`src/rtl/dram_ctrl_pkg.sv`:
```
// -----------------------------------------------------------------------------
// dram_ctrl_pkg
// Shared definitions for the DRAM command scheduler:
//   - sched_state_e : request FSM states (IDLE, REQ_REF, REQ_WR, REQ_RD)
//   - default refresh interval, postponement limit and debounce length
//   - width of the refresh-owed counter
//   - cnt_width()   : counter width helper that never returns zero
// -----------------------------------------------------------------------------
package dram_ctrl_pkg;

  typedef enum logic [1:0] {
    IDLE    = 2'd0,
    REQ_REF = 2'd1,
    REQ_WR  = 2'd2,
    REQ_RD  = 2'd3
  } sched_state_e;

  // 7.8 us refresh interval at 320 MHz
  localparam int TREFI_CYC_DEF    = 2496;
  // refreshes that may be owed before a refresh pre-empts everything
  localparam int MAX_POSTPONE_DEF = 8;
  // 10 ms of stable input at 320 MHz
  localparam int DB_CYC_DEF       = 3200000;
  // ref_owed width; MAX_POSTPONE must stay <= 15
  localparam int OWED_W           = 4;

  // Width of a counter that runs 0..n-1; a 1-value counter still gets 1 bit
  function automatic int cnt_width(input int n);
    return (n > 1) ? $clog2(n) : 1;
  endfunction

endpackage

```
`src/rtl/btn_sync_debounce.sv`:
```
// -----------------------------------------------------------------------------
// btn_sync_debounce
// Brings one raw board button into the clk domain and produces a single-cycle
// pulse on each 0->1 transition of its debounced level.
//
// Build option: DRAM_SCHED_DEBOUNCE_EN
//   defined   : the level only follows the synchronized input after it has
//               differed from the current level for DB_CYC consecutive cycles
//   undefined : the synchronizer output is the level (2-cycle input latency)
//
// Ports:
//   clk    in  1  controller clock
//   rst_n  in  1  asynchronous active-low reset
//   btn    in  1  raw asynchronous button
//   rise   out 1  one-cycle pulse on a rising debounced level
// -----------------------------------------------------------------------------
module btn_sync_debounce
  import dram_ctrl_pkg::*;
#(
  parameter int DB_CYC = DB_CYC_DEF
) (
  input  logic clk,
  input  logic rst_n,
  input  logic btn,
  output logic rise
);

  logic meta_r;
  logic sync_r;
  logic prev_r;
  logic level_s;

  // Two-flop synchronizer for the asynchronous button
  always_ff @(posedge clk or negedge rst_n) begin
    if (!rst_n) begin
      meta_r <= 1'b0;
      sync_r <= 1'b0;
    end else begin
      meta_r <= btn;
      sync_r <= meta_r;
    end
  end

`ifdef DRAM_SCHED_DEBOUNCE_EN
  localparam int              DB_W    = cnt_width(DB_CYC);
  localparam logic [DB_W-1:0] DB_LAST = DB_W'(DB_CYC - 1);

  logic [DB_W-1:0] db_cnt_r;
  logic            level_r;

  // Debounce: count while input and level disagree, flip on the last count
  always_ff @(posedge clk or negedge rst_n) begin
    if (!rst_n) begin
      db_cnt_r <= '0;
      level_r  <= 1'b0;
    end else if (sync_r != level_r) begin
      if (db_cnt_r == DB_LAST) begin
        level_r  <= sync_r;
        db_cnt_r <= '0;
      end else begin
        db_cnt_r <= db_cnt_r + DB_W'(1);
      end
    end else begin
      db_cnt_r <= '0;
    end
  end

  assign level_s = level_r;
`else
  assign level_s = sync_r;
`endif

  // Previous debounced level for rising-edge detection
  always_ff @(posedge clk or negedge rst_n) begin
    if (!rst_n) begin
      prev_r <= 1'b0;
    end else begin
      prev_r <= level_s;
    end
  end

  assign rise = level_s & ~prev_r;

endmodule

```
`src/rtl/dram_cmd_scheduler.sv`:
```
// -----------------------------------------------------------------------------
// dram_cmd_scheduler
// Turns the write/read buttons and a refresh-interval timer into one-hot,
// level-held command requests for the DRAM controller. Refreshes may be
// postponed up to MAX_POSTPONE intervals; at that limit a refresh wins over
// everything, otherwise writes beat reads beat owed refreshes.
//
// Build option: DRAM_SCHED_DEBOUNCE_EN enables the button debounce counters
// (see btn_sync_debounce); arbitration and handshake are the same either way.
//
// Ports:
//   clk           in  1  320 MHz controller clock
//   rst_n         in  1  asynchronous active-low reset
//   btn_write     in  1  raw write button
//   btn_read      in  1  raw read button
//   ctrl_ready    in  1  controller idle, may start a new command
//   cmd_ack       in  1  one-cycle accept pulse for the current request
//   wr_req        out 1  write request, held until acknowledged
//   rd_req        out 1  read request, held until acknowledged
//   ref_req       out 1  refresh request, held until acknowledged
//   ref_owed      out 4  refreshes currently owed
//   ref_overflow  out 1  sticky: an interval elapsed with the owed count full
// -----------------------------------------------------------------------------
module dram_cmd_scheduler
  import dram_ctrl_pkg::*;
#(
  parameter int TREFI_CYC    = TREFI_CYC_DEF,
  parameter int MAX_POSTPONE = MAX_POSTPONE_DEF,
  parameter int DB_CYC       = DB_CYC_DEF
) (
  input  logic              clk,
  input  logic              rst_n,
  input  logic              btn_write,
  input  logic              btn_read,
  input  logic              ctrl_ready,
  input  logic              cmd_ack,
  output logic              wr_req,
  output logic              rd_req,
  output logic              ref_req,
  output logic [OWED_W-1:0] ref_owed,
  output logic              ref_overflow
);

  localparam int                TMR_W    = cnt_width(TREFI_CYC);
  localparam logic [TMR_W-1:0]  TMR_LAST = TMR_W'(TREFI_CYC - 1);
  localparam logic [OWED_W-1:0] OWED_MAX = OWED_W'(MAX_POSTPONE);

  logic              wr_rise_s;
  logic              rd_rise_s;
  logic [TMR_W-1:0]  tmr_r;
  logic              tick_s;
  sched_state_e      state_r;
  sched_state_e      pick_s;
  logic              wr_pend_r;
  logic              rd_pend_r;
  logic [OWED_W-1:0] owed_r;
  logic              ovf_r;
  logic              wr_req_r;
  logic              rd_req_r;
  logic              ref_req_r;
  logic              ack_ref_s;
  logic              ack_wr_s;
  logic              ack_rd_s;

  btn_sync_debounce #(.DB_CYC(DB_CYC)) u_wr_btn (
    .clk   (clk),
    .rst_n (rst_n),
    .btn   (btn_write),
    .rise  (wr_rise_s)
  );

  btn_sync_debounce #(.DB_CYC(DB_CYC)) u_rd_btn (
    .clk   (clk),
    .rst_n (rst_n),
    .btn   (btn_read),
    .rise  (rd_rise_s)
  );

  assign tick_s    = (tmr_r == TMR_LAST);
  assign ack_ref_s = cmd_ack && (state_r == REQ_REF);
  assign ack_wr_s  = cmd_ack && (state_r == REQ_WR);
  assign ack_rd_s  = cmd_ack && (state_r == REQ_RD);

  // Refresh interval timer; the wrap cycle is the refresh tick
  always_ff @(posedge clk or negedge rst_n) begin
    if (!rst_n) begin
      tmr_r <= '0;
    end else if (tick_s) begin
      tmr_r <= '0;
    end else begin
      tmr_r <= tmr_r + TMR_W'(1);
    end
  end

  // Pending write/read flags; an edge while already pending is dropped
  always_ff @(posedge clk or negedge rst_n) begin
    if (!rst_n) begin
      wr_pend_r <= 1'b0;
      rd_pend_r <= 1'b0;
    end else begin
      if (ack_wr_s) begin
        wr_pend_r <= 1'b0;
      end else if (wr_rise_s) begin
        wr_pend_r <= 1'b1;
      end else begin
        wr_pend_r <= wr_pend_r;
      end
      if (ack_rd_s) begin
        rd_pend_r <= 1'b0;
      end else if (rd_rise_s) begin
        rd_pend_r <= 1'b1;
      end else begin
        rd_pend_r <= rd_pend_r;
      end
    end
  end

  // Owed-refresh credits; a tick and a refresh ack in one cycle cancel out
  always_ff @(posedge clk or negedge rst_n) begin
    if (!rst_n) begin
      owed_r <= '0;
      ovf_r  <= 1'b0;
    end else if (tick_s && !ack_ref_s) begin
      if (owed_r == OWED_MAX) begin
        ovf_r <= 1'b1;
      end else begin
        owed_r <= owed_r + OWED_W'(1);
      end
    end else if (ack_ref_s && !tick_s) begin
      owed_r <= owed_r - OWED_W'(1);
    end else begin
      owed_r <= owed_r;
    end
  end

  // Arbitration choice from IDLE. A button edge in this very cycle counts as
  // pending so the request appears one cycle after the edge.
  always_comb begin
    pick_s = IDLE;
    if (owed_r == OWED_MAX) begin
      pick_s = REQ_REF;
    end else if (wr_pend_r || wr_rise_s) begin
      pick_s = REQ_WR;
    end else if (rd_pend_r || rd_rise_s) begin
      pick_s = REQ_RD;
    end else if (owed_r != '0) begin
      pick_s = REQ_REF;
    end else begin
      pick_s = IDLE;
    end
  end

  // Request FSM with registered one-hot request outputs
  always_ff @(posedge clk or negedge rst_n) begin
    if (!rst_n) begin
      state_r   <= IDLE;
      wr_req_r  <= 1'b0;
      rd_req_r  <= 1'b0;
      ref_req_r <= 1'b0;
    end else begin
      case (state_r)
        IDLE: begin
          if (ctrl_ready) begin
            state_r   <= pick_s;
            wr_req_r  <= (pick_s == REQ_WR);
            rd_req_r  <= (pick_s == REQ_RD);
            ref_req_r <= (pick_s == REQ_REF);
          end
        end
        REQ_REF, REQ_WR, REQ_RD: begin
          if (cmd_ack) begin
            state_r   <= IDLE;
            wr_req_r  <= 1'b0;
            rd_req_r  <= 1'b0;
            ref_req_r <= 1'b0;
          end
        end
        default: begin
          state_r   <= IDLE;
          wr_req_r  <= 1'b0;
          rd_req_r  <= 1'b0;
          ref_req_r <= 1'b0;
        end
      endcase
    end
  end

  assign wr_req       = wr_req_r;
  assign rd_req       = rd_req_r;
  assign ref_req      = ref_req_r;
  assign ref_owed     = owed_r;
  assign ref_overflow = ovf_r;

endmodule

```
`config.mk`:
```
export PLATFORM = asap7
export DESIGN_NAME = dram_cmd_scheduler
export DESIGN_NICKNAME = d
export VERILOG_FILES = /design/src/rtl/dram_ctrl_pkg.sv /design/src/rtl/btn_sync_debounce.sv /design/src/rtl/dram_cmd_scheduler.sv
export SDC_FILE = /design/constraint.sdc
export NUM_CORES = 1
export LEC_CHECK = 0
export ABC_CLOCK_PERIOD_IN_PS = 440
export BUFFER_PORTS_ARGS = -buffer_cell BUFx2_ASAP7_75t_R
export CORE_UTILIZATION = 25
export CORNER = TC
export DETAILED_ROUTE_END_ITERATION = 8
export REMOVE_ABC_BUFFERS = 1
export SLEW_MARGIN = 15
export SYNTH_ARGS = -nofsm -noshare
export SYNTH_HDL_FRONTEND = slang
export SYNTH_SLANG_ARGS = --single-unit
```
`constraint.sdc`:
```
# times in ps, capacitances in fF
create_clock -name clk -period 440 [get_ports clk]
set_clock_uncertainty 10 [all_clocks]
set_input_delay 88 -clock clk [delete_from_list [all_inputs] [get_ports clk]]
set_output_delay 88 -clock clk [all_outputs]
set_load 5 [all_outputs]
```
; ---- Word level (Yosys, flattened, before mapping)
; Cells that the tools add are included.
[totals]
inputBits = 6
regBits = 30
output_inout_bits = 8
elab_cells = 73
[op_classes]
muxes = 22
n_eq_ne = 11
bitwise = 4
n_reduce_logical = 18
n_addsub = 3
[ops]
columns = operator, n
row1 = "12-bit by 1-bit adder with 12-bit output, second input constant", 1
row2 = "12-bit equality test, second input constant", 1
row3 = 12-bit two-way mux, 1
row4 = 4-bit two-way mux, 3
row5 = 2-bit two-way mux, 5
row6 = 1-bit two-way mux, 9
row7 = "2-bit equality test, second input constant", 4
row8 = "2-bit != test, second input constant", 3
row9 = 1-bit case mux with 2 select lines, 3
row10 = 2-bit AND reduction, 3
row11 = 2-bit nonzero test, 3
row12 = 1-bit logical AND, 5
row13 = "4-bit by 1-bit adder with 4-bit output, second input constant", 1
row14 = "2-bit by 1-bit equality test with 1-bit output, second input constant", 2
row15 = "4-bit equality test, second input constant", 1
row16 = 2-bit case mux with 2 select lines, 1
row17 = 4-bit nonzero test, 1
row18 = "4-bit by 1-bit subtractor with 4-bit output, second input constant", 1
row19 = 3-bit OR reduction, 1
row20 = 1-bit AND, 2
row21 = 1-bit logical NOT, 2
row22 = 2-bit logical NOT, 1
row23 = 1-bit logical OR, 2
row24 = 1-bit NOT, 2

; ---- Logic depth before layout (Yosys ltp)
; Gate-level depths: netlist of the first run.
[logic_depth]
word_depth = 9
ltp_mapped = 8
ltp_nobuf = 7

; ---- By module
; A second synthesis of the first run with hierarchy kept.
[hier_totals]
hier_cells = 126
hier_area_um2 = 20.412
[by_module_without_submodules]
columns = module, seq_area_each_um2, n_inst, cells_each, area_per_inst_um2
row1 = dram_cmd_scheduler, 9.098, 1, 112, 17.496
row2 = btn_sync_debounce, 1.137, 2, 7, 1.458

; ---- Least setup slack after synthesis of the first run
; Ideal clock, no wire load.
[synth_timing]
kind = register to register
start = reg tmr_r[0]
end = reg owed_r[2], in the netlist ref_owed[2]
setup_ps = 27.9
stages_incl_launch_ff = 8
arrival_ps = 294.1
n_path_buf = 1
required_time_ps = 402.1
path_slack_ps = 108.0
period_less_slack_ps = 332.0
path_cell_list = DFFASRHQNx1 > OR5x1 > OR4x1 > BUFx2 > FAx1 > OR4x1 > OA21x2 > XNOR2x1
[synth_between]
elab_chain_cells = 5
word_cells_on_any_way = 8
cone_classes = eq/ne: 2 / mux: 1 / reduce/logical: 5
[synth_lines]
columns = item, line_no
row1 = "start, declared", dram_cmd_scheduler.sv:50  ; logic [TMR_W-1:0] tmr_r;
row2 = "start signal, assigned", dram_cmd_scheduler.sv:91  ; tmr_r <= tmr_r + TMR_W'(1);
row3 = 12-bit equality test (*), dram_cmd_scheduler.sv:79  ; assign tick_s = (tmr_r == TMR_LAST);
row4 = 1-bit logical NOT, dram_cmd_scheduler.sv:129  ; end else if (ack_ref_s && !tick_s) begin
row5 = 1-bit logical AND, dram_cmd_scheduler.sv:129
row6 = 2-bit nonzero test (no line), --
row7 = 2-bit AND reduction (no line), --
row8 = "end signal, assigned", dram_cmd_scheduler.sv:127  ; owed_r <= owed_r + OWED_W'(1);
row9 = "end signal, assigned", dram_cmd_scheduler.sv:130  ; owed_r <= owed_r - OWED_W'(1);
row10 = "end signal, assigned", dram_cmd_scheduler.sv:132  ; owed_r <= owed_r;
row11 = "end, declared", dram_cmd_scheduler.sv:56  ; logic [OWED_W-1:0] owed_r;
; Every way passes the cells marked *; elsewhere a longest branch is shown, timed or not.
; A chain may end at the register's enable or synchronous reset.

; ---- Final worst setup path of the first run
; Ends and elaborated chain as after synthesis.

==> impl_summary.txt, run 1 <==
----------------------------------------------------
[Run status]
  Run status ... finished, final reports clean

[Timing]
  Achievable clock frequency ... 2971 MHz
  Final WS setup ... 103.4 ps
  Final count of pins violating max slew ... 0
  Slew margin rel. ... 57.72%
  Setup-failing EPs final ... 0
  Final hold violation count ... 0
  Setup repair after global routing missed its margin ... no
  Total negative setup slack ... 0 ps
  Final Critical Period ... 336.6 ps
  Transition time of the tightest slew-check pin ... 135.3 ps
  Share of the clock period used by the worst path after layout ... 76.51%
  Final-layout worst hold slack ... 27.80 ps

[Setup path]
  Critical path arrival ... 358 ps
  Ordered list of cells on the worst path ... OR5x1 -> OR4x1 -> FAx1 -> OR4x1 -> OA21x2 -> XNOR2x1
  Crit path buf inv count ... 0
  Most used cell along the critical path ... OR4x1_ASAP7_75t_R
  Required time of the critical path ... 461 ps
  Critical path type ... flip-flop to flip-flop
  Peak fanout along the critical path ... 5
  CP startpoint kind ... flip-flop
  Largest stage delay on the critical path ... 79 ps
  Family with the most delay on the worst path ... simple AND/OR/NAND/NOR gates
  Crit path capture type ... flip-flop
  Library cell contributing the largest single delay on the critical path ... DFFASRHQNx1_ASAP7_75t_R

[Synth]
  Post-Syn Area ... 19.76 µm²
  Top-area cell type share of the netlist area ... 57.56%
  Leading cell type by number of instances after synthesis ... DFFASRHQNx1_ASAP7_75t_R
  Leading cell types by total area after synthesis ... DFFASRHQNx1_ASAP7_75t_R 58%, INVx1_ASAP7_75t_R 5.3%, XOR2x2_ASAP7_75t_R 4.9%, AND3x1_ASAP7_75t_R 3.1%, OA21x2_ASAP7_75t_R 3.1%
  Dominant combinational cell family by area after synthesis ... simple AND/OR/NAND/NOR gates
  Predominant post-synthesis flop cell ... DFFASRHQNx1_ASAP7_75t_R
  Synthesized netlist cell count ... 121
  Proportion of register bits with asynchronous set or reset after synthesis ... 100.0%
  Portion of the post-synthesis area used by sequential elements ... 57.56%
  Top cell types by occurrence after synthesis ... 30 x DFFASRHQNx1_ASAP7_75t_R, 24 x INVx1_ASAP7_75t_R, 7 x AND3x1_ASAP7_75t_R
  Number of synthesized register bits ... 30
  Post-synthesis share of cell area spent on full adders, half adders and majority gates ... 1.033%
  Distinct cell type count after synthesis ... 25
  Total of warnings raised by yosys ... 1
  Dominant cell type by area after synthesis ... DFFASRHQNx1_ASAP7_75t_R
  Fraction of the mapped netlist area in compound gates ... 11.73%
  Simple logic cell fraction of the synthesized area ... 16.31%
  Mean post-synth cell area ... 0.1633 µm²
  Share of the synthesized netlist area taken by xor and xnor gates ... 7.454%

[Clock network]
  CTS-repair resized insts ... 0
  Buffer cell driving the clock tree root ... BUFx2_ASAP7_75t_R
  Total clock sinks ... 30
  H-tree levels ... 2
  CTS hold repair buffers ... 0
  Number of setup buffers added after CTS ... 0
  TritonCTS clock tree ... done
  Cts bufs inserted ... 5
  Clk slew on worst S/H paths ... 25 ps
  Insertion delay of the later-clocked pin in the worst-skew pair ... 49 ps
  Longest Clk Path Bufs ... 2

[Global routing]
  Global Route Usage Sum ... 3.351%
  Wire length of the first global-routing pass ... 503 µm
  Largest net degree at the start of global routing ... 31
  Vias in the first global route ... 1,086
  Total overflow reported by the global router ... 0

[Route]
  Number of nets still failing antenna checks after routing ... 0
  DR pass1 iterations ... 4
  DRC violation total after the first TritonRoute iteration ... 26
  Vias per Instance ... 5.112
  Total Wirelength ... 298 µm
  Via count ... 1,186
  M4 WL ... 16 µm
  Routed WL per cell ... 1.284 µm
  Number of design rule violations left after detail routing ... 0
  Amount of wire on M3 after detailed routing ... 138 µm
  Routed length on M2 ... 134 µm

[Floorplan]
  Number of standard-cell rows in the floorplan ... 32
  Die Area ... 118.6 µm²
  Placeable core region ... 76.52 µm²
  Die X ... 10.89 µm
  Starting Density ... 25.82%
  Ports ... 14
  DIE HEIGHT ... 10.89 µm

[Finish]
  Register with the highest flop count ... tmr_r
  Net count, final ... 176
  Total inserted antenna cells ... 0
  Fraction of final layout cells with drive strength greater than 1 ... 23.81%
  Area growth, synth to finish ... 23.03%
  Max reg flops ... 12
  Filler instances ... 384
  Final instance area ... 24.30 µm²

[Power]
  P_leak ... 14.96 nW
  Cell area power density ... 9495 nW/µm²
  Final total power ... 230.8 µW
  Worst vdd ir ... 0.001459 V

[Placement]
  Minimum setup slack after placement ... 102.0 ps
  Port buffer count ... 13
  Placed Area ... 23.77 µm²
  Total half-perimeter wirelength after legalization and detailed placement ... 216.9 µm
  Routability congestion estimate from global placement ... 0.5562

[Min path]
  Min-Delay Path Class ... input pin to flip-flop

[Job]
  Max-capacitance violation count ... 0

----------------------------------------------------
## per-stage QoR
step                      utilization (%)  cells
after CTS                           31.76    232
after floorplan                         -    149
final                               31.76    232
after detailed placement            31.06    226
after global placement              31.06    226
after global routing                31.76    232
## cell usage in the layout (no fill, tap or decap), types with 2 or more instances in the layout
cell type	netlist	final
AND2x2_ASAP7_75t_R	3	3
AND3x1_ASAP7_75t_R	7	7
AO21x1_ASAP7_75t_R	4	4
BUFx2_ASAP7_75t_R	1	18
DFFASRHQNx1_ASAP7_75t_R	30	30
INVx1_ASAP7_75t_R	24	24
NAND2x1_ASAP7_75t_R	5	5
NOR2x1_ASAP7_75t_R	2	2
OA21x2_ASAP7_75t_R	6	6
OAI21x1_ASAP7_75t_R	5	5
OAI22x1_ASAP7_75t_R	2	2
OR2x2_ASAP7_75t_R	4	4
OR3x1_ASAP7_75t_R	5	5
OR4x1_ASAP7_75t_R	2	2
OR5x1_ASAP7_75t_R	5	5
TIEHIx1_ASAP7_75t_R	1	30
XNOR2x1_ASAP7_75t_R	2	2
XOR2x2_ASAP7_75t_R	6	6
## report_power, final
part	switching, mW	leakage, nW	total, mW	internal (mW)
Clock	0.0249	0.580	0.0440	0.0192
Combinational	0.0520	9.28	0.0876	0.0356
Sequential	0.0149	5.10	0.0991	0.0842
Total	0.0918	15.0	0.231	0.139
## path summary, 6_finish.rpt
check	startpoint	end	slack, ps	cells after the start
max	tmr_r[0]$_DFF_PN0_	ref_owed[2]$_DFFE_PN0P_	103	6
min	btn_read	u_rd_btn.meta_r$_DFF_PN0_	28	1
max reg2reg	tmr_r[0]$_DFF_PN0_	ref_owed[2]$_DFFE_PN0P_	103	6
min reg2reg	u_wr_btn.meta_r$_DFF_PN0_	u_wr_btn.level_s$_DFF_PN0_	30	1
max in group asynchronous	rst_n	u_rd_btn.level_s$_DFF_PN0_	340	1
min in group asynchronous	rst_n	ref_owed[0]$_DFFE_PN0P_	46	1
## kinds of logic (layout without fill, tap and decap cells)
kind of cell             count (synthesis)  after routing
flip-flops                              30             30
other                                    1             30
AND/OR/NAND/NOR                         34             34
adder cells (fa/ha/maj)                  1              1
XOR/XNOR                                 9              9
buffers and inverters                   25             43
AO/OA/AOI/OAI                           21             21
## final cells by class
class,instances,area [µm²],share of cell area (%)
Clock buffer,6,0.5395,2.220
Tap cell,64,1.866,7.678
Inverter,24,1.050,4.319
Timing Repair Buffer,13,0.9477,3.899
Tie cell,30,1.312,5.399
Multi-Input combinational cell,65,7.217,29.69
Sequential cell,30,11.37,46.79
## layer usage
| layer | GRT usage [%] | vias up | part of all wire [%] |
|---|---|---|---|
| M1 | - | 456 | - |
| M2 | 7.792 | 680 | 45 |
| M3 | 5.890 | 38 | 46 |
| M4 | 1.505 | 12 | 5.4 |
| M5 | 1.389 | 0 | 2.7 |
| M6 | 0 | 0 | 0 |
| M7 | 0 | - | 0 |
No activity file was read; power rests on OpenSTA's default activity.
==> run 2, diff against run 1 <==
- ABC_CLOCK_PERIOD_IN_PS: 440 -> 300
- clock period: 440 -> 300 ps (I/O delays scaled with it)
==> impl_summary.txt, run 2 (synthesis gave the netlist of run 1 again) <==
----------------------------------------------------
[Placement]
  Minimum setup slack after placement ... -1.209 ps (-103.2 ps)
  Placed Area ... 25.34 µm² (+6.6%)
  Routability congestion estimate from global placement ... 0.5120 (-7.9%)
  Total half-perimeter wirelength after legalization and detailed placement ... 242.3 µm (+12%)
  DP Cell Count ... 244 (+8.0%)
  Port buffer count ... 13 (unchanged)

[Power]
  P_leak ... 18.95 nW (+27%)
  Relative contribution of combinational cells to total power ... 39.2% (+1.2 points)
  Clock network fraction of design power ... 19.8% (+0.7 points)
  Final total power ... 345.1 µW (+50%)
  Register share of total power ... 41.0% (-1.9 points)
  Cell area power density ... 13,180 nW/µm² (+39%)
  Switching power summed over all nets ... 144.5 µW (+57%)
  Worst vdd ir ... 0.003066 V (+110%)
  Cell internal power dissipation ... 200.6 µW (+44%)
  Fraction of power spent switching nets ... 41.87% (+2.1 points)

[Route]
  Vias per Instance ... 4.961 (-3.0%)
  Routed WL per cell ... 1.259 µm (-2.0%)
  Number of nets still failing antenna checks after routing ... 0 (unchanged)
  DRC violation total after the first TritonRoute iteration ... 16 (-38%)
  Number of design rule violations left after detail routing ... 0 (unchanged)
  Total Wirelength ... 321 µm (+7.7%)
  DR pass1 iterations ... 2 (-2)
  Via count ... 1,265 (+6.7%)

[Setup path]
  Critical path arrival ... 325 ps (-33 ps)
  Crit path capture type ... flip-flop
  Critical path type ... flip-flop to flip-flop
  Required time of the critical path ... 325 ps (-137 ps)
  Beginning of the critical path ... tmr_r[4]$_DFF_PN0_
  Peak fanout along the critical path ... 4 (-1)
  CP startpoint kind ... flip-flop
  Critical R2R Launch ... tmr_r[4]$_DFF_PN0_

[Finish]
  Net count, final ... 197 (+12%)
  Filler instances ... 389 (+1.3%)
  Area growth, synth to finish ... 32.55%
  Fraction of final layout cells with drive strength greater than 1 ... 32.98% (+9.2 points)
  Final cell count without fillers ... 255 (+9.9%)
  Register with the highest flop count ... tmr_r
  Final instance area ... 26.19 µm² (+7.7%)
  Max reg flops ... 12 (unchanged)
  Register area ... 11.37 µm² (unchanged)
  Area taken by multi-input logic gates ... 7.217 µm² (unchanged)
  Commonest cells after routing, fill and taps aside ... 30 x DFFASRHQNx1_ASAP7_75t_R, 30 x TIEHIx1_ASAP7_75t_R, 24 x INVx1_ASAP7_75t_R
  Total inserted antenna cells ... 0 (unchanged)
  Fin util ... 34.22% (+2.5 points)

[Global routing]
  Total overflow reported by the global router ... 0 (unchanged)
  Wire length of the first global-routing pass ... 552 µm (+9.7%)
  Global Route Usage Sum ... 3.655% (+0.30 points)
  Vias in the first global route ... 1,278 (+18%)
  Largest net degree at the start of global routing ... 31 (unchanged)

[Timing]
  Setup-failing EPs final ... 1 (+1)
  Final count of pins violating max slew ... 0 (unchanged)
  Setup repair after global routing missed its margin ... yes
  Achievable clock frequency ... 3331 MHz (+12%)
  Final hold violation count ... 0 (unchanged)
  Final Critical Period ... 300.2 ps (-36.43 ps)
  Final WS setup ... -0.2057 ps (-103.6 ps)
  Slew margin rel. ... 58.79% (+1.1 points)
  Share of the clock period used by the worst path after layout ... 100.1% (+24 points)
  Total negative setup slack ... -0.2057 ps (-0.2057 ps)
  Transition time of the tightest slew-check pin ... 131.9 ps (-3.428 ps)
  Final-layout worst hold slack ... 9.600 ps (-18.20 ps)

[Clock network]
  Cts bufs inserted ... 5 (unchanged)
  Buffer cell driving the clock tree root ... BUFx2_ASAP7_75t_R
  Longest Clk Path Bufs ... 2 (unchanged)
  TritonCTS clock tree ... done
  Total clock sinks ... 30 (unchanged)
  Clk slew on worst S/H paths ... 33 ps (+8 ps)
  CTS-repair resized insts ... 0 (unchanged)
  Insertion delay of the later-clocked pin in the worst-skew pair ... 52 ps (+3 ps)
  H-tree levels ... 2 (unchanged)

[Run status]
  Violated checks ... negative setup slack
  Run status ... complete, but fails checks

[Floorplan]
  DIE HEIGHT ... 10.89 µm (unchanged)
  Die Area ... 118.6 µm² (unchanged)
  Number of standard-cell rows in the floorplan ... 32 (unchanged)
  Starting Density ... 25.82% (unchanged)
  Ports ... 14 (unchanged)
  Die X ... 10.89 µm (unchanged)
  Placeable core region ... 76.52 µm² (unchanged)

[Job]
  Max-capacitance violation count ... 0 (unchanged)

[Min path]
  Min-Delay Path Class ... input pin to flip-flop
  Worst Min Path Start ... btn_read

----------------------------------------------------
run 2: changes by cell type in the layout (fill, tap and decap cells not counted):
| cell | delta |
|---|---|
| BUFx8_ASAP7_75t_R | -1 |
| INVx4_ASAP7_75t_R | +2 |
| BUFx2_ASAP7_75t_R | +2 |
| INVx3_ASAP7_75t_R | +1 |
| BUFx3_ASAP7_75t_R | +19 |
run 2: critical path, stage by stage, from the launching register on:
cell and delay [ps]:
DFFASRHQNx1_ASAP7_75t_R 66, OR5x1_ASAP7_75t_R 60, OR4x1_ASAP7_75t_R 48, FAx1_ASAP7_75t_R 31
OR4x1_ASAP7_75t_R 22, OA21x2_ASAP7_75t_R 23, XNOR2x1_ASAP7_75t_R 21
run 2: final timing paths:
path / to / slack [ps] / cells past startpoint
min in group asynchronous: ref_owed[0]$_DFFE_PN0P_ / 13 / 1
worst max register to register: ref_owed[2]$_DFFE_PN0P_ / -0.2 / 6
worst min register to register: u_rd_btn.level_s$_DFF_PN0_ / 36 / 1
worst min-delay path: u_rd_btn.meta_r$_DFF_PN0_ / 10 / 2
worst max-delay path: ref_owed[2]$_DFFE_PN0P_ / -0.2 / 6
max in group asynchronous: tmr_r[3]$_DFF_PN0_ / 234 / 1
run 2: routing by layer:
layer  wire length, µm  GRT usage, %  vias to the layer above
M1                   -             -                      499
M2                 136         7.600                      718
M3                 156         7.022                       37
M4                  20         1.739                       11
M5                   8         1.597                        0
M6                   0             0                        0
M7                   0             0                        -
run 2: power groups by stage:
stage	clock [mW]	combinational (mW)	sequential [mW]
6_report	0.0684	0.135	0.142
3_3_place_gp	0	0.135	0.145
2_1_floorplan	0	0.104	0.145
3_5_place_dp	0	0.135	0.145
4_1_cts	0.0694	0.136	0.142
5_1_grt	0.0727	0.143	0.143
run 2: layout make-up:
type,instances,share of cell area [%]
Clock buffer,5,1.392
Clock inverter,3,0.9465
Inverter,24,4.009
Multi-Input combinational cell,65,27.56
Sequential cell,30,43.43
Tap cell,64,7.127
Tie cell,30,5.011
Timing Repair Buffer,34,10.52
run 2: timing repair:
| item | 4_1_cts | 5_1_grt |
|---|---|---|
| endpoints found under the setup margin | 3 | 3 |
| hold endpoints to repair | 2 | 0 |
| setup buffers | 1 | 0 |
| pin swaps | 2 | 0 |
| hold buffers | 2 | 0 |
==> run 3, diff against run 2 <==
--- a/config.mk
+++ b/config.mk
@@ -8,7 +8,9 @@
 export ABC_CLOCK_PERIOD_IN_PS = 300
 export BUFFER_PORTS_ARGS = -buffer_cell BUFx2_ASAP7_75t_R
-export CORE_UTILIZATION = 25
+export CORE_UTILIZATION = 49
 export CORNER = TC
+export CTS_CLUSTER_DIAMETER = 20
 export DETAILED_ROUTE_END_ITERATION = 8
+export PLACE_DENSITY = 0.72
 export REMOVE_ABC_BUFFERS = 1
 export SLEW_MARGIN = 15
==> constraint.sdc (replaced) <==
# times in ps, capacitances in fF
create_clock -name clk -period 300 [get_ports clk]
set_clock_uncertainty 10 [all_clocks]
set_input_delay 15 -clock clk [delete_from_list [all_inputs] [get_ports clk]]
set_output_delay 15 -clock clk [all_outputs]
set_load 5 [all_outputs]
==> impl_summary.txt, run 3 (synthesis gave the netlist of run 1 again) <==
----------------------------------------------------
[Global routing]
  Global Route Usage Sum ... 6.332% (+2.7 points)
  Wire length of the first global-routing pass ... 545 µm (-1.3%)
  Largest net degree at the start of global routing ... 31 (unchanged)
  Vias in the first global route ... 1,282 (+0.31%)
  Total overflow reported by the global router ... 0 (unchanged)

[Floorplan]
  Number of standard-cell rows in the floorplan ... 23 (-28%)
  Die Area ... 69.71 µm² (-41%)
  Die X ... 8.349 µm (-23%)
  DIE HEIGHT ... 8.349 µm (-23%)
  Ports ... 14 (unchanged)
  Placeable core region ... 39.23 µm² (-49%)
  Starting Density ... 50.35% (+25 points)

[Finish]
  Net count, final ... 207 (+5.1%)
  Area growth, synth to finish ... 34.98%
  Max reg flops ... 12 (unchanged)
  Commonest cells after routing, fill and taps aside ... 30 x BUFx2_ASAP7_75t_R, 30 x DFFASRHQNx1_ASAP7_75t_R, 30 x TIEHIx1_ASAP7_75t_R
  Fraction of final layout cells with drive strength greater than 1 ... 36.32% (+3.3 points)
  Filler instances ... 233 (-40%)
  Final instance area ... 26.67 µm² (+1.8%)
  Final cell count without fillers ... 247 (-3.1%)
  Register with the highest flop count ... tmr_r
  Total inserted antenna cells ... 0 (unchanged)

[Placement]
  Minimum setup slack after placement ... -0.5237 ps (+0.6850 ps)
  DP Cell Count ... 226 (-7.4%)
  Port buffer count ... 13 (unchanged)
  Placed Area ... 24.82 µm² (-2.1%)
  Total half-perimeter wirelength after legalization and detailed placement ... 230.9 µm (-4.7%)
  Routability congestion estimate from global placement ... 0.4790 (-6.4%)

[Clock network]
  Total clock sinks ... 30 (unchanged)
  Clk slew on worst S/H paths ... 28 ps (-5 ps)
  Buffer cell driving the clock tree root ... BUFx2_ASAP7_75t_R
  TritonCTS clock tree ... done
  Longest Clk Path Bufs ... 2 (unchanged)
  H-tree levels ... 2 (unchanged)
  Cts bufs inserted ... 5 (unchanged)
  CTS-repair resized insts ... 0 (unchanged)
  Insertion delay of the later-clocked pin in the worst-skew pair ... 49 ps (-3 ps)

[Route]
  Vias per Instance ... 5.364 (+8.1%)
  DRC violation total after the first TritonRoute iteration ... 17 (+1)
  Amount of wire on M3 after detailed routing ... 165 µm (+5.8%)
  DR pass1 iterations ... 3 (+1)
  Number of design rule violations left after detail routing ... 0 (unchanged)
  Routed length on M2 ... 111 µm (-18%)
  Routed WL per cell ... 1.283 µm (+2.0%)
  Number of nets still failing antenna checks after routing ... 0 (unchanged)
  Via count ... 1,325 (+4.7%)
  M4 WL ... 21 µm (+5.0%)
  Total Wirelength ... 317 µm (-1.2%)

[Setup path]
  CP startpoint kind ... flip-flop
  Beginning of the critical path ... tmr_r[10]$_DFF_PN0_
  Length in cells of the worst reg-to-reg path ... 7 (+1)
  Destination of the critical timing path ... ref_owed[2]$_DFFE_PN0P_
  Crit path capture type ... flip-flop
  Required time of the critical path ... 322 ps (-3 ps)
  Peak fanout along the critical path ... 2 (-2)
  Critical path arrival ... 322 ps (-3 ps)
  Terminus of the critical flop-to-flop path ... ref_owed[2]$_DFFE_PN0P_
  Register-to-register setup slack ... -0.06 ps (about the same)
  Critical R2R Launch ... tmr_r[10]$_DFF_PN0_
  Critical path type ... flip-flop to flip-flop

[Timing]
  Slew margin rel. ... 60.33% (+1.5 points)
  Final count of pins violating max slew ... 0 (unchanged)
  Final Critical Period ... 300.1 ps (-0.1457 ps)
  Final-layout worst hold slack ... 4.265 ps (-5.336 ps)
  Achievable clock frequency ... 3333 MHz (about the same)
  Setup-failing EPs final ... 1 (unchanged)
  Final hold violation count ... 0 (unchanged)
  Transition time of the tightest slew-check pin ... 127.0 ps (-4.918 ps)
  Share of the clock period used by the worst path after layout ... 100.0% (about the same)
  Final WS setup ... -0.06004 ps (+0.1457 ps)
  Setup repair after global routing missed its margin ... yes

[Power]
  P_leak ... 20.04 nW (+5.8%)
  Cell area power density ... 13,980 nW/µm² (+6.1%)
  Worst vdd ir ... 0.004666 V (+52%)

[Run status]
  Run status ... complete, but fails checks
  Violated checks ... negative setup slack

[Min path]
  Min-Delay Path Class ... input pin to flip-flop

[Job]
  Max-capacitance violation count ... 0 (unchanged)

----------------------------------------------------
-- run 3: cell types whose count changed in the layout (fill, tap and decap cells not counted), sizes merged --
cell / delta
INV: -3
BUF: +13
-- run 3: timing repair --
item                                    4_1_cts  5_1_grt
endpoints found under the setup margin        3        3
setup buffers                                 0        1
hold buffers                                 11        1
hold endpoints to repair                     36        1
pin swaps                                     1        1
cloned                                        0        0
-- run 3: final cells by class --
| cell class | count | area, µm² | area share (%) |
|---|---|---|---|
| sequential | 30 | 11.37 | 42.65 |
| multi-input combinational | 65 | 7.217 | 27.06 |
| timing repair buffer | 44 | 3.485 | 13.07 |
| tap | 46 | 1.341 | 5.030 |
| tie | 30 | 1.312 | 4.921 |
| inverter | 24 | 1.050 | 3.937 |
| clock buffer | 8 | 0.8894 | 3.335 |
-- run 3: how the worst min path moves through the flow --
stage / start / end / slack, ps / depth (start not counted)
after floorplan: rst_n / rd_pend_r$_DFFE_PN0P_ / -16 / 0
after global placement: btn_read / u_rd_btn.meta_r$_DFF_PN0_ / 10 / 1
after detailed placement: btn_read / u_rd_btn.meta_r$_DFF_PN0_ / 10 / 1
after CTS: btn_read / u_rd_btn.meta_r$_DFF_PN0_ / 2 / 4
after global routing: btn_write / u_wr_btn.meta_r$_DFF_PN0_ / 1 / 4
final: cmd_ack / wr_req$_DFFE_PN0P_ / 4 / 4
-- run 3: report_power, final --
part           internal [mW]  switching (mW)
logic                 0.0607          0.0828
clock network         0.0501          0.0388
registers              0.123          0.0170
-- run 3: critical path, stage by stage, from the launching register on --
cell and delay (ps):
DFFASRHQNx1_ASAP7_75t_R 66, NAND2x1_ASAP7_75t_R 14, OR5x1_ASAP7_75t_R 47, OR4x1_ASAP7_75t_R 46, FAx1_ASAP7_75t_R 31, OR4x1_ASAP7_75t_R 22, OA21x2_ASAP7_75t_R 23, XNOR2x1_ASAP7_75t_R 21
-- run 3: per-stage QoR --
stage                     setup TNS [ps]  total power [mW]  util (%)
after floorplan                   -68.36            0.2493         -
after global placement                 0            0.2796     63.25
after detailed placement         -0.5237            0.2826     63.25
after CTS                         -1.648            0.3745     67.56
after global routing              -22.00            0.3861     67.97
final                           -0.06004            0.3728     67.97
-- run 3: routing by layer --
| layer | global-route usage [%] | part of all wire (%) |
|---|---|---|
| M7 | 0 | 0 |
| M6 | 0 | 0 |
| M5 | 3.240 | 5.7 |
| M4 | 2.662 | 6.6 |
| M3 | 13.36 | 52 |
| M2 | 11.85 | 35 |
